===== src/rtl/popcount_acc7_if.sv =====
// Handshake bundle for popcount_acc7: upstream XNOR beats in, frame result out.
// The master side is whoever drives the beats and consumes the result.
interface popcount_acc7_if #(
  parameter int IN_W  = 7,
  parameter int ACC_W = 8,
  parameter int CNT_W = 6
);
  logic             in_valid;
  logic [IN_W-1:0]  in_data;
  logic             in_last;
  logic [ACC_W-1:0] threshold;
  logic             in_ready;
  logic             out_valid;
  logic             out_ready;
  logic [ACC_W-1:0] out_sum;
  logic             out_bit;
  logic [CNT_W-1:0] out_beats;
  logic             out_sat;

  modport master (
    output in_valid, in_data, in_last, threshold, out_ready,
    input  in_ready, out_valid, out_sum, out_bit, out_beats, out_sat
  );

  modport slave (
    input  in_valid, in_data, in_last, threshold, out_ready,
    output in_ready, out_valid, out_sum, out_bit, out_beats, out_sat
  );
endinterface


===== src/rtl/popcount_acc7.sv =====
// Binary-neuron accumulator: sums popcounts of XNOR beats over a frame and
// compares the saturated total against the threshold latched at frame start.
module popcount_acc7 #(
  parameter int IN_W  = 7,
  parameter int ACC_W = 8,
  parameter int CNT_W = 6
) (
  input  logic            clk,
  input  logic            rst_n,
  popcount_acc7_if.slave  bus
);

  typedef enum logic [1:0] {
    IDLE   = 2'd0,
    ACCUM  = 2'd1,
    RESULT = 2'd2
  } state_t;

  state_t state_r;
  state_t state_nxt_s;

  logic             in_ready_s;
  logic             accept_s;
  logic [ACC_W-1:0] acc_r;
  logic [CNT_W-1:0] cnt_r;
  logic [ACC_W-1:0] thr_r;
  logic             sat_r;

  logic [ACC_W-1:0] acc_base_s;
  logic [ACC_W:0]   acc_wide_s;
  logic [ACC_W-1:0] acc_nxt_s;
  logic [CNT_W-1:0] cnt_base_s;
  logic             cnt_full_s;
  logic [CNT_W-1:0] cnt_nxt_s;
  logic [ACC_W-1:0] thr_sel_s;
  logic             sat_base_s;
  logic             sat_nxt_s;

  logic             out_valid_r;
  logic [ACC_W-1:0] out_sum_r;
  logic             out_bit_r;
  logic [CNT_W-1:0] out_beats_r;
  logic             out_sat_r;

  // Count of set bits, returned one bit wider than the accumulator so the add can detect overflow.
  function automatic logic [ACC_W:0] popcount(input logic [IN_W-1:0] v);
    logic [ACC_W:0] n;
    n = {(ACC_W+1){1'b0}};
    for (int i = 0; i < IN_W; i++) begin
      n = n + {{ACC_W{1'b0}}, v[i]};
    end
    return n;
  endfunction

  // State register.
  always_ff @(posedge clk or negedge rst_n) begin
    if (!rst_n) begin
      state_r <= IDLE;
    end else begin
      state_r <= state_nxt_s;
    end
  end

  // Next-state logic.
  always_comb begin
    state_nxt_s = state_r;
    case (state_r)
      IDLE, ACCUM: begin
        if (accept_s) begin
          state_nxt_s = bus.in_last ? RESULT : ACCUM;
        end else begin
          state_nxt_s = state_r;
        end
      end
      RESULT: begin
        if (bus.out_ready) begin
          state_nxt_s = IDLE;
        end else begin
          state_nxt_s = RESULT;
        end
      end
      default: state_nxt_s = IDLE;
    endcase
  end

  // Output decode: beats are refused only while a result is pending.
  always_comb begin
    in_ready_s = 1'b0;
    case (state_r)
      IDLE, ACCUM: in_ready_s = 1'b1;
      RESULT:      in_ready_s = 1'b0;
      default:     in_ready_s = 1'b0;
    endcase
  end

  assign accept_s = bus.in_valid & in_ready_s;

  // A new frame starts from zero; later beats build on the running state.
  always_comb begin
    acc_base_s = acc_r;
    cnt_base_s = cnt_r;
    thr_sel_s  = thr_r;
    sat_base_s = sat_r;
    if (state_r == IDLE) begin
      acc_base_s = {ACC_W{1'b0}};
      cnt_base_s = {CNT_W{1'b0}};
      thr_sel_s  = bus.threshold;
      sat_base_s = 1'b0;
    end else begin
      acc_base_s = acc_r;
      cnt_base_s = cnt_r;
      thr_sel_s  = thr_r;
      sat_base_s = sat_r;
    end
  end

  // Saturating add of this beat's popcount and beat count.
  always_comb begin
    acc_wide_s = {1'b0, acc_base_s} + popcount(bus.in_data);
    cnt_full_s = &cnt_base_s;
    if (acc_wide_s[ACC_W]) begin
      acc_nxt_s = {ACC_W{1'b1}};
    end else begin
      acc_nxt_s = acc_wide_s[ACC_W-1:0];
    end
    if (cnt_full_s) begin
      cnt_nxt_s = cnt_base_s;
    end else begin
      cnt_nxt_s = cnt_base_s + {{(CNT_W-1){1'b0}}, 1'b1};
    end
    sat_nxt_s = sat_base_s | acc_wide_s[ACC_W] | cnt_full_s;
  end

  // Running frame state and the registered result presented downstream.
  always_ff @(posedge clk or negedge rst_n) begin
    if (!rst_n) begin
      acc_r       <= {ACC_W{1'b0}};
      cnt_r       <= {CNT_W{1'b0}};
      thr_r       <= {ACC_W{1'b0}};
      sat_r       <= 1'b0;
      out_valid_r <= 1'b0;
      out_sum_r   <= {ACC_W{1'b0}};
      out_bit_r   <= 1'b0;
      out_beats_r <= {CNT_W{1'b0}};
      out_sat_r   <= 1'b0;
    end else begin
      if (accept_s) begin
        acc_r <= acc_nxt_s;
        cnt_r <= cnt_nxt_s;
        thr_r <= thr_sel_s;
        sat_r <= sat_nxt_s;
      end else begin
        acc_r <= acc_r;
        cnt_r <= cnt_r;
        thr_r <= thr_r;
        sat_r <= sat_r;
      end
      if (accept_s && bus.in_last) begin
        out_valid_r <= 1'b1;
        out_sum_r   <= acc_nxt_s;
        out_bit_r   <= (acc_nxt_s >= thr_sel_s);
        out_beats_r <= cnt_nxt_s;
        out_sat_r   <= sat_nxt_s;
      end else if ((state_r == RESULT) && bus.out_ready) begin
        out_valid_r <= 1'b0;
      end else begin
        out_valid_r <= out_valid_r;
      end
    end
  end

  assign bus.in_ready  = in_ready_s;
  assign bus.out_valid = out_valid_r;
  assign bus.out_sum   = out_sum_r;
  assign bus.out_bit   = out_bit_r;
  assign bus.out_beats = out_beats_r;
  assign bus.out_sat   = out_sat_r;

endmodule


===== src/flat_wrapper.sv =====
// flat-port wrapper written by rule: the top's interface ports become plain ports
module popcount_acc7_flat 
#(
  parameter int IN_W  = 7,
  parameter int ACC_W = 8,
  parameter int CNT_W = 6
)
  (clk, rst_n, bus_in_valid, bus_in_data, bus_in_last, bus_threshold, bus_out_ready, bus_in_ready, bus_out_valid, bus_out_sum, bus_out_bit, bus_out_beats, bus_out_sat);
  popcount_acc7_if #(.IN_W(IN_W), .ACC_W(ACC_W), .CNT_W(CNT_W)) bus_i ();
  input  logic clk;
  input  logic rst_n;
  input wire logic [$bits(bus_i.in_valid)-1:0] bus_in_valid;
  input wire logic [$bits(bus_i.in_data)-1:0] bus_in_data;
  input wire logic [$bits(bus_i.in_last)-1:0] bus_in_last;
  input wire logic [$bits(bus_i.threshold)-1:0] bus_threshold;
  input wire logic [$bits(bus_i.out_ready)-1:0] bus_out_ready;
  output wire logic [$bits(bus_i.in_ready)-1:0] bus_in_ready;
  output wire logic [$bits(bus_i.out_valid)-1:0] bus_out_valid;
  output wire logic [$bits(bus_i.out_sum)-1:0] bus_out_sum;
  output wire logic [$bits(bus_i.out_bit)-1:0] bus_out_bit;
  output wire logic [$bits(bus_i.out_beats)-1:0] bus_out_beats;
  output wire logic [$bits(bus_i.out_sat)-1:0] bus_out_sat;
  assign bus_i.in_valid = bus_in_valid;
  assign bus_i.in_data = bus_in_data;
  assign bus_i.in_last = bus_in_last;
  assign bus_i.threshold = bus_threshold;
  assign bus_i.out_ready = bus_out_ready;
  assign bus_in_ready = bus_i.in_ready;
  assign bus_out_valid = bus_i.out_valid;
  assign bus_out_sum = bus_i.out_sum;
  assign bus_out_bit = bus_i.out_bit;
  assign bus_out_beats = bus_i.out_beats;
  assign bus_out_sat = bus_i.out_sat;
  popcount_acc7 #(.IN_W(IN_W), .ACC_W(ACC_W), .CNT_W(CNT_W)) u_core (.clk(clk), .rst_n(rst_n), .bus(bus_i));
endmodule

===== config.mk =====
export PLATFORM = asap7
export DESIGN_NAME = popcount_acc7_flat
export DESIGN_NICKNAME = d
export VERILOG_FILES = /design/src/rtl/popcount_acc7_if.sv /design/src/rtl/popcount_acc7.sv /design/src/flat_wrapper.sv
export SDC_FILE = /design/constraint.sdc
export NUM_CORES = 1
export LEC_CHECK = 0
export BUFFER_PORTS_ARGS = -buffer_cell BUFx2_ASAP7_75t_R
export CAP_MARGIN = 20
export CORE_ASPECT_RATIO = 1.25
export CORE_MARGIN = 1
export CORE_UTILIZATION = 55
export CORNER = TC
export CTS_BUF_LIST = BUFx2_ASAP7_75t_R BUFx4_ASAP7_75t_R BUFx8_ASAP7_75t_R
export CTS_CLUSTER_SIZE = 14
export DETAILED_ROUTE_END_ITERATION = 12
export PLACE_DENSITY = 0.77
export SYNTH_ARGS = -nofsm -noshare
export SYNTH_HDL_FRONTEND = slang
export SYNTH_SLANG_ARGS = --single-unit
export TNS_END_PERCENT = 5

===== constraint.sdc =====
# times in ps, capacitances in fF
create_clock -name clk -period 690 [get_ports clk]
set_clock_uncertainty 10 [all_clocks]
set_input_delay 69 -clock clk [delete_from_list [all_inputs] [get_ports clk]]
set_output_delay 69 -clock clk [all_outputs]
set_load 0.5 [all_outputs]

# Yosys cells after proc, flatten, opt, wreduce, memory -nomap -nowiden
# Cells that the tools add are included.
totals:
  regBits: 42
  latchBits: 0
  ram_bits: 0
  mem_bits_ro: 0
  mem_count: 0
op_classes:
  add_sub_neg: 8
  multipliers: 0
  n_div: 0
  order_cmp: 1
  eq_ne: 3
  shifts: 0
  muxes: 13
  n_bitwise: 3
  reduce_logical: 6
ops:
  columns: ["op", "n"]
  rows:
  - ["9-bit by 1-bit adder with 9-bit output", 5]
  - ["8-bit two-way mux", 3]
  - ["6-bit two-way mux", 2]
  - ["8-bit by 9-bit adder with 9-bit output", 1]
  - ["8-bit greater-or-equal comparator", 1]
  - ["6-bit by 1-bit adder with 6-bit output, second input constant", 1]
  - ["2-bit two-way mux", 3]
  - ["6-bit AND reduction", 1]
  - ["1-bit two-way mux", 4]
  - ["2-bit case mux with 2 select lines", 1]
  - ["1-bit by 1-bit adder with 2-bit output", 1]
  - ["2-bit by 1-bit equality test with 1-bit output, second input constant", 1]
  - ["2-bit equality test, second input constant", 1]
  - ["1-bit logical AND", 2]
  - ["2-bit zero test", 1]
  - ["2-bit by 1-bit != test with 1-bit output, second input constant", 1]
  - ["1-bit OR", 2]
  - ["2-bit nonzero test", 1]
  - ["2-bit OR reduction", 1]
  - ["1-bit AND", 1]

# Longest topological paths before layout
# Gate-level depths: netlist of run 1.
depth:
  depth_word: 9
  ltp_mapped: 15
  depth_no_buf: 14

# Worst setup path after synthesis of run 1
# OpenSTA, ideal clock, no wires.
synth_path:
  kind: "input-to-reg"
  start: "input bus_in_data[1]"
  end: "register u_core.out_bit_r (netlist: u_core.bus.out_bit)"
  setup_ps: 8.7
  arrival_ps: 559.0
  slack_ps: 112.2
  stages: 15
  n_path_buf: 1
  path_cell_list: "XNOR2x2 > FAx1 > INVx1 > FAx1 > FAx1 > FAx1 > INVx1 > AOI21x1 > AO221x1 > BUFx6f > AOI211x1 > OR3x2 > XNOR2x1 > OA211x2 > OA222x2"
synth_via:
  elab_chain_len: 9
synth_lines:
  columns: ["item", "line", "rtl"]
  rows:
  - ["from (decl)", "flat_wrapper.sv:13", "input wire logic [$bits(bus_i.in_data)-1:0] bus_in_data;"]
  - ["1-bit by 1-bit adder with 2-bit output", "popcount_acc7.sv:50", "n = n + {{ACC_W{1'b0}}, v[i]};"]
  - ["9-bit by 1-bit adder with 9-bit output (5 in a row)", "popcount_acc7.sv:50", null]
  - ["8-bit by 9-bit adder with 9-bit output", "popcount_acc7.sv:119", "acc_wide_s = {1'b0, acc_base_s} + popcount(bus.in_data);"]
  - ["8-bit two-way mux", "popcount_acc7.sv:121", "if (acc_wide_s[ACC_W]) begin"]
  - ["8-bit greater-or-equal comparator", "popcount_acc7.sv:161", "out_bit_r <= (acc_nxt_s >= thr_sel_s);"]
  - ["to (signal assigned)", "popcount_acc7.sv:161", null]
  - ["to (decl)", "popcount_acc7.sv:41", "logic out_bit_r;"]
# No other way between the ends.
# A chain may end at the register's enable or synchronous reset.

# Worst setup path in the final report of run 1
# Same ends and word-level chain as after synthesis.

==> impl_metrics.json, run 1 <==
{
  "status": "complete, no violations",
  "gp_congestion": 0.537,
  "setup_violations": 0,
  "maxCapViolations": 0,
  "io_buffers": 37,
  "max_freq_ghz": 1.75,
  "yosys_register_bits": 42,
  "critPathSlowestCell": "FAx1",
  "worst_setup_path_end_kind": "flop",
  "yosysSeqAreaShare_pct": 40.7,
  "htree_levels": 2,
  "cts_tree": "done",
  "cp-start-kind": "input port",
  "hold_path_end": "u_core.bus.out_sat$_DFFE_PN0P_",
  "drv_slew": 0,
  "critical_path.max_fanout": 8,
  "die_area_sq_um": 109,
  "post-route-util_pct": 65.8,
  "synth_area_leaders": "DFFASRHQNx1, AO21x1, OA21x2",
  "synth_comb_area_leader": "compound AO/OA/AOI/OAI gates",
  "num_rows": 34,
  "placed_cell_area_sq_um": 44.7,
  "synth_area_per_cell_sq_um": 0.136,
  "overflow": 0,
  "worstPathRequired_ps": 732,
  "worst-endpoint-arrival_ps": 612,
  "synth_fa_ha_area_share_pct": 3.43,
  "core_sq_um": 68.9,
  "grt_pass1_vias": 2500,
  "ys_types": 35,
  "drt_first_pass_iters": 2,
  "drt-initial-drc-count": 52,
  "critical_path.cell_chain": "BUFx2 > XNOR2x2 > FAx1 > INVx1 > FAx1 > FAx1 > FAx1 > INVx1 > AOI21x1 > AO221x1 > AOI211x1 > OR3x2 > XNOR2x1 > OA211x2 > OA222x2",
  "slew_headroom_pct": 41.4,
  "yosys_warnings": 1,
  "ff2ff_setup_slack_ps": 122,
  "drt-total-wl_um": 718,
  "final_nets": 387,
  "synth_flop_cell": "DFFASRHQNx1",
  "syn_inst": 289,
  "yosysTopAreaCell": "DFFASRHQNx1",
  "clk_pin_slew_ps": 44,
  "worstHoldPathType": "input port to flop",
  "crit_cells": 15,
  "chipWidth_um": 9.55,
  "place_hpwl_um": 526,
  "dieHeight_um": 11.4,
  "post-place-ws_ps": 61.7,
  "cts_setup_buffers": 0,
  "synth-compound-area-share_pct": 25.7,
  "vias": 2811,
  "synthSimpleGateAreaFrac_pct": 19.8,
  "syn_area_sq_um": 39.2,
  "drt-vias-per-instance": 6.51,
  "r2r-start": "u_core.state_r[0]$_DFFE_PN0P_",
  "clock_sinks": 42,
  "initial_core_util_pct": 56.8,
  "clockBufferDepth": 2,
  "setup_ws_ps": 119,
  "min_period_over_period_pct": 82.7,
  "hold_violations": 0,
  "diodes": 0,
  "reg2reg_to": "u_core.bus.out_bit$_DFFE_PN0P_",
  "grt_start_max_net_pins": 43,
  "crit_path_max_incr_delay_ps": 76,
  "drive_gt1_share_pct": 31.9,
  "final_area_sq_um": 45.3,
  "io_pins": 38,
  "p_leak_nw": 28.8,
  "synthArstFlopShare_pct": 100,
  "path_class": "input port to flop",
  "n_fill_cell": 385,
  "antenna_left": 0,
  "path_buf_inv": 3,
  "critPathTopFamily": "adder cells",
  "cts-root-buf": "BUFx2",
  "synth.top_cell.area_share_pct": 40.7,
  "power_density_nw_per_um2": 6940,
  "rsz0062_at_grt": "false",
  "grt_usage_pct": 8.21,
  "worstMarginPinSlew_ps": 188,
  "period_minus_slack_ps": 571,
  "cpMostUsedCell": "FAx1",
  "hold_buffers": 0,
  "grt_pass1_wl_um": 1160,
  "hold_depth": 2,
  "wire_per_inst_um": 1.66,
  "numCtsBuffers": 5,
  "min_from": "bus_in_last",
  "clkLatencyLatePin_ps": 57,
  "area_delta_synth_final_pct": 15.7,
  "fin_tns_setup_ps": 0,
  "finalNonFillerCells": 432,
  "cts.repair.resized": 0,
  "ir_drop_mv": 1.47,
  "place_inst": 424,
  "synth-xor-area-share_pct": 3.31,
  "r2r_cells": 12,
  "drc": 0
}
==> per-stage QoR <==
stage	power, mW	hold WS, ps
6_report	0.315	15.4
2_1_floorplan	0.256	37.8
4_1_cts	0.315	14.7
5_1_grt	0.327	12.5
3_3_place_gp	0.279	47.2
3_5_place_dp	0.281	48.4
==> cells in the final DEF (no fill, tap or decap), types with 5 or more instances in the layout <==
cell and count:
AND2x2 12, AND3x1 12, AO21x1 33, AOI21x1 14
BUFx2 42, DFFASRHQNx1 42, INVx1 36, NAND2x1 20
NOR2x1 16, OA211x2 8, OA21x2 21, OAI21x1 5
OR2x2 12, OR3x1 7, TIEHIx1 42, XNOR2x2 5
==> cell usage after synthesis (2+ instances only) <==
cell and n:
DFFASRHQNx1 42, AO32x1 3, AND3x1 12, AO21x1 33
AOI21x1 14, OA21x2 21, OR2x2 12, OA211x2 8
OR3x1 7, XNOR2x2 5, NAND2x1 20, AND2x2 12
OR4x1 2, FAx1 4, MAJx2 4, XOR2x2 2
AND4x1 2, NOR2x1 16, NAND3x1 2, INVx1 36
BUFx2 10, BUFx6f 2, AO22x1 3, BUFx3 2
OAI21x1 5
==> cells by family (layout without fill, tap and decap cells) <==
kind of cell               count (synthesis)  in the layout
xor gates and xnor gates                   8              8
AOI/OAI and AO/OA                         94             94
buffers and inverters                     50             84
adders and majority gates                  8              8
other                                      1             42
DFF                                       42             42
and+or+nand+nor                           86             86
==> state kept, by name (all words and copies together) (netlist names) <==
register              cells
u_core.sat_r              1
u_core.cnt_r              6
u_core.thr_r              8
u_core.state_r            2
u_core.bus.out_valid      1
u_core.acc_r              8
u_core.bus.out_sat        1
u_core.bus.out_bit        1
u_core.bus.out_sum        8
u_core.bus.out_beats      6
==> where the power goes <==
part	leakage (nW)	internal [mW]	switching [mW]	total, mW
logic	20.8	0.0854	0.0771	0.163
registers	7.44	0.0967	0.0197	0.116
clock network	0.622	0.00960	0.0261	0.0357
total	28.8	0.192	0.123	0.315
==> cell type report <==
| type | count | area, sq um | share of cell area [%] |
|---|---|---|---|
| Clock inverter | 3 | 0.248 | 0.547 |
| Multi-Input combinational cell | 196 | 20.4 | 45.1 |
| Tie cell | 42 | 1.84 | 4.05 |
| Sequential cell | 42 | 15.9 | 35.1 |
| Inverter | 36 | 1.57 | 3.47 |
| Tap cell | 68 | 1.98 | 4.38 |
| Timing Repair Buffer | 40 | 2.96 | 6.53 |
| Clock buffer | 5 | 0.365 | 0.804 |
==> metal layers <==
metal / wire length (um) / track usage, % / vias up
M1: - / - / 1066
M3: 369 / 16.8 / 165
M5: 20 / 2.42 / 0
M2: 263 / 18.7 / 1560
M7: 0 / 0 / -
M4: 64 / 2.26 / 20
M6: 0 / 0 / 0
==> how the worst max path moves through the flow <==
stage                         startpoint                             end
after CTS                 bus_in_data[0]  u_core.bus.out_bit$_DFFE_PN0P_
after floorplan           bus_in_data[1]  u_core.bus.out_bit$_DFFE_PN0P_
after global placement    bus_in_data[0]  u_core.bus.out_bit$_DFFE_PN0P_
after global routing      bus_in_data[0]  u_core.bus.out_bit$_DFFE_PN0P_
final                     bus_in_data[1]  u_core.bus.out_bit$_DFFE_PN0P_
after detailed placement  bus_in_data[0]  u_core.bus.out_bit$_DFFE_PN0P_
(Power assumes the default switching activity.)
==> run 2, diff against run 1 <==
CORE_UTILIZATION = 54   (was 55)
PLACE_DENSITY = 0.78   (was 0.77)
clock period = 520 ps   (was 690 ps; I/O delays follow)
==> run 2 against run 1 <==
Compared with the run above: non-clock buffer count up 16; cell area increased by 3.5%; largest cell class unchanged; cell count is 3.7% higher.
==> impl_metrics.json, run 2 (same netlist as run 1, synthesis figures left out) <==
{
  "cp-start-kind": "input port",
  "max_freq_ghz": 1.93,
  "initial_core_util_pct": 56.4,
  "r2r-start": "u_core.acc_r[0]$_DFFE_PN0P_",
  "layout_common_cells": "BUFx2, DFFASRHQNx1, TIEHIx1",
  "min_period_over_period_pct": 99.5,
  "min_from": "bus_in_last",
  "numCtsBuffers": 5,
  "worstHoldPathType": "input port to flop",
  "dieHeight_um": 11.5,
  "slew_headroom_pct": 24.9,
  "drt-initial-drc-count": 59,
  "drive_gt1_share_pct": 35.0,
  "drt-total-wl_um": 733,
  "setup_violations": 0,
  "area_delta_synth_final_pct": 19.8,
  "worstMarginPinSlew_ps": 240,
  "htree_levels": 2,
  "worstPathRequired_ps": 560,
  "clk_pin_slew_ps": 38,
  "overflow": 0,
  "setup_ws_ps": 2.63,
  "core_sq_um": 69.4,
  "hold_buffers": 0,
  "io_pins": 38,
  "power_density_nw_per_um2": 9240,
  "grt_pass1_wl_um": 1180,
  "hold_ws_ps": 2.82,
  "drc": 0,
  "gp_congestion": 0.537,
  "antenna_left": 0,
  "post-route-util_pct": 67.6,
  "die_area_sq_um": 111,
  "fin_tns_setup_ps": 0,
  "drt-vias-per-instance": 6.42,
  "diodes": 0,
  "worst-endpoint-arrival_ps": 558,
  "grt_start_max_net_pins": 43,
  "hold_violations": 0,
  "cts_tree": "done",
  "wire_per_inst_um": 1.64,
  "io_buffers": 37,
  "critical_path.max_fanout": 5,
  "drt_first_pass_iters": 4,
  "ir_drop_mv": 2.25,
  "num_rows": 34,
  "p_leak_nw": 31.2,
  "path_class": "input port to flop",
  "grt_pass1_vias": 2671,
  "cts-root-buf": "BUFx2",
  "final_nets": 403,
  "clkLatencyLatePin_ps": 55,
  "drv_slew": 0,
  "vias": 2878,
  "status": "complete, no violations",
  "startpoint": "bus_in_data[0]",
  "post-place-ws_ps": -51.7,
  "maxCapViolations": 0,
  "grt_usage_pct": 8.24,
  "clockBufferDepth": 2,
  "worst_setup_path_end_kind": "flop",
  "place_hpwl_um": 550,
  "clock_sinks": 42,
  "chipWidth_um": 9.62,
  "period_minus_slack_ps": 517
}
-- run 2: worst paths after layout --
path	to	slack, ps	depth (start not counted)
worst max-delay path	u_core.bus.out_bit$_DFFE_PN0P_	3	15
worst min-delay path	u_core.bus.out_sat$_DFFE_PN0P_	3	2
worst max register to register	u_core.bus.out_bit$_DFFE_PN0P_	18	12
worst min register to register	u_core.bus.out_sat$_DFFE_PN0P_	45	1
max in group asynchronous	u_core.bus.out_beats[1]$_DFFE_PN0P_	446	1
min in group asynchronous	u_core.acc_r[7]$_DFFE_PN0P_	16	1
-- run 2: critical path, cell delays in order --
cell     delay (ps)
BUFx6f           12
XNOR2x2          36
FAx1             52
INVx1            21
FAx1             69
FAx1             50
FAx1             29
INVx1            22
AOI21x1          11
AO221x2          45
AND2x4           26
OR3x2            42
XNOR2x1          23
OA211x2          36
OA222x2          30
-- run 2: layer usage --
metal	GRT usage (%)	up-vias	wire length, um
M1	-	1098	-
M7	0	-	0
M2	18.0	1567	252
M5	2.40	0	20
M3	17.6	192	384
M6	0	0	0
M4	2.02	21	76
-- run 2: what timing repair did --
item	4_1_cts	5_1_grt
endpoints found under the setup margin	0	1
gates resized for setup	0	8
setup buffers	0	3
-- run 2: final cells by class --
type	count	area, sq um
Clock inverter	1	0.0729
Clock buffer	7	0.510
Sequential cell	42	15.9
Tap cell	68	1.98
Multi-Input combinational cell	196	20.5
Fill cell	396	22.5
Tie cell	42	1.84
Inverter	36	1.57
Timing Repair Buffer	56	4.51
-- run 2: report_power, final --
group | total [mW] | switching (mW) | leakage, nW | internal (mW)
sequential | 0.154 | 0.0253 | 7.44 | 0.128
combinational | 0.234 | 0.107 | 23.2 | 0.128
clock | 0.0455 | 0.0311 | 0.554 | 0.0144
-- run 2: stage by stage --
step / instance area [sq um] / cells / total power, mW
after floorplan: 41.0 / 330 / 0.340
after global placement: 45.8 / 437 / 0.384
after detailed placement: 45.8 / 437 / 0.387
after CTS: 46.4 / 445 / 0.430
after global routing: 46.9 / 448 / 0.449
final: 46.9 / 448 / 0.433
==> run 3, diff against run 2 <==
==> constraint.sdc (replaced) <==
# times in ps, capacitances in fF
create_clock -name clk -period 520 [get_ports clk]
set_clock_uncertainty 10 [all_clocks]
set_input_delay 0 -clock clk [delete_from_list [all_inputs] [get_ports clk]]
set_output_delay 0 -clock clk [all_outputs]
set_load 0.5 [all_outputs]
==> run 3 against run 2 <==
Compared with the run above: via count grew 4.0%; power grew 2.0%; die area is the same; global-route usage grew 0.35 points; sequential share of layout area shrank 1.3 points; cell count grew 5.8%; cell area grew 3.8%; core utilization grew 2.6 points.
==> impl_metrics.json, run 3 (same netlist as run 1, synthesis figures left out) <==
{
  "status": "complete, no violations",
  "grt_pass1_vias": 2818,
  "fin_tns_setup_ps": 0,
  "n_fill_cell": 395,
  "grt_usage_pct": 8.59,
  "place_hpwl_um": 544,
  "drt_first_pass_iters": 3,
  "cts.repair.resized": 0,
  "overflow": 0,
  "vias": 2994,
  "io_buffers": 37,
  "drt-vias-per-instance": 6.32,
  "gp_congestion": 0.541,
  "power_density_nw_per_um2": 9080,
  "max_freq_ghz": 1.98,
  "worst_setup_path_end_kind": "flop",
  "maxCapViolations": 0,
  "ff2ff_setup_slack_ps": 15,
  "clkLatencyLatePin_ps": 55,
  "setup_violations": 0,
  "antenna_left": 0,
  "layout_common_cells": "BUFx2, DFFASRHQNx1, TIEHIx1",
  "worstMarginPinSlew_ps": 248,
  "chipWidth_um": 9.62,
  "worstPathRequired_ps": 547,
  "placed_cell_area_sq_um": 45.8,
  "m3_length_um": 383,
  "clock_sinks": 42,
  "drt-total-wl_um": 749,
  "grt_pass1_wl_um": 1250,
  "initial_core_util_pct": 56.4,
  "worst-endpoint-arrival_ps": 532,
  "wire_per_inst_um": 1.58,
  "p_total_mw": 0.442,
  "htree_levels": 2,
  "path_class": "flop to flop",
  "cp-start-kind": "flop",
  "min_period_over_period_pct": 97.1,
  "place_inst": 436,
  "post-place-ws_ps": -36.3,
  "area_delta_synth_final_pct": 24.3,
  "diodes": 0,
  "drive_gt1_share_pct": 38.9,
  "dieHeight_um": 11.5,
  "worstHoldPathType": "input port to async pin",
  "numCtsBuffers": 5,
  "period_minus_slack_ps": 505,
  "ir_drop_mv": 2.19,
  "die_area_sq_um": 111,
  "wl_m4_um": 86,
  "rsz0062_at_grt": "false",
  "drc": 0,
  "grt_start_max_net_pins": 43,
  "slew_headroom_pct": 22.4,
  "final_common_cell": "BUFx2",
  "final_area_sq_um": 48.7,
  "r2r_cells": 13,
  "clockBufferDepth": 2,
  "cts-root-buf": "BUFx2",
  "drt-initial-drc-count": 61,
  "critical_path.max_fanout": 14,
  "drv_slew": 0,
  "hold_violations": 0,
  "final_nets": 430,
  "p_leak_nw": 32.6,
  "core_sq_um": 69.4,
  "drt-m2-wl_um": 258,
  "io_pins": 38,
  "num_rows": 34,
  "finalNonFillerCells": 474,
  "clk_pin_slew_ps": 40,
  "setup_ws_ps": 14.9,
  "cts_tree": "done"
}
## run 3: stage by stage
stage / util (%) / hold slack [ps]
after detailed placement: 66.0 / 16.9
after global placement: 66.0 / 16.6
final: 70.2 / 0.328
after global routing: 70.2 / 0.971
after CTS: 70.0 / 0.304
after floorplan: - / -31.2
## run 3: repair_timing
| item | in CTS | in global routing |
|---|---|---|
| hold buffers | 30 | 0 |
| setup endpoints to repair | 0 | 1 |
| endpoints found under the hold margin | 58 | 0 |
| setup buffers | 0 | 1 |
## run 3: area by class of cell
type	count	area [sq um]	area share (%)
Clock buffer	6	0.539	1.11
Clock inverter	1	0.0729	0.150
Inverter	36	1.57	3.23
Multi-Input combinational cell	196	20.5	42.1
Sequential cell	42	15.9	32.7
Tap cell	68	1.98	4.07
Tie cell	42	1.84	3.77
Timing Repair Buffer	83	6.28	12.9
## run 3: worst max-delay path, cell delays in order, from the launching register on
cell and delay [ps]:
DFFASRHQNx1 68, BUFx3 35, AO21x2 33, XOR2x2 44
XNOR2x2 41, FAx1 22, INVx1 20, AOI21x1 15
AO221x1 45, AOI211x1 27, OR3x2 46, XNOR2x1 16
OA211x2 28, OA222x2 33
## run 3: power breakdown
| part | total (mW) | internal [mW] | leakage (nW) | switching, mW |
|---|---|---|---|---|
| Clock | 0.0477 | 0.0171 | 0.657 | 0.0306 |
| Combinational | 0.241 | 0.132 | 24.5 | 0.109 |
| Sequential | 0.153 | 0.128 | 7.44 | 0.0249 |
## run 3: final timing paths
path	startpoint	to
worst min register to register	u_core.bus.out_beats[3]$_DFFE_PN0P_	u_core.bus.out_beats[3]$_DFFE_PN0P_
worst max-delay path	u_core.state_r[1]$_DFFE_PN0P_	u_core.bus.out_bit$_DFFE_PN0P_
min in group clk	bus_threshold[0]	u_core.thr_r[0]$_DFFE_PN0P_
max in group asynchronous	rst_n	u_core.acc_r[5]$_DFFE_PN0P_
worst max register to register	u_core.state_r[1]$_DFFE_PN0P_	u_core.bus.out_bit$_DFFE_PN0P_
worst min-delay path	rst_n	u_core.thr_r[2]$_DFFE_PN0P_
## run 3: metal layers
metal | part of all wire (%) | track usage [%] | vias to the layer above
M7 | 0 | 0 | -
M6 | 0 | 0 | 0
M5 | 2.8 | 2.36 | 0
M4 | 11 | 2.24 | 22
M3 | 51 | 18.6 | 172
M2 | 34 | 18.5 | 1649
M1 | - | - | 1151
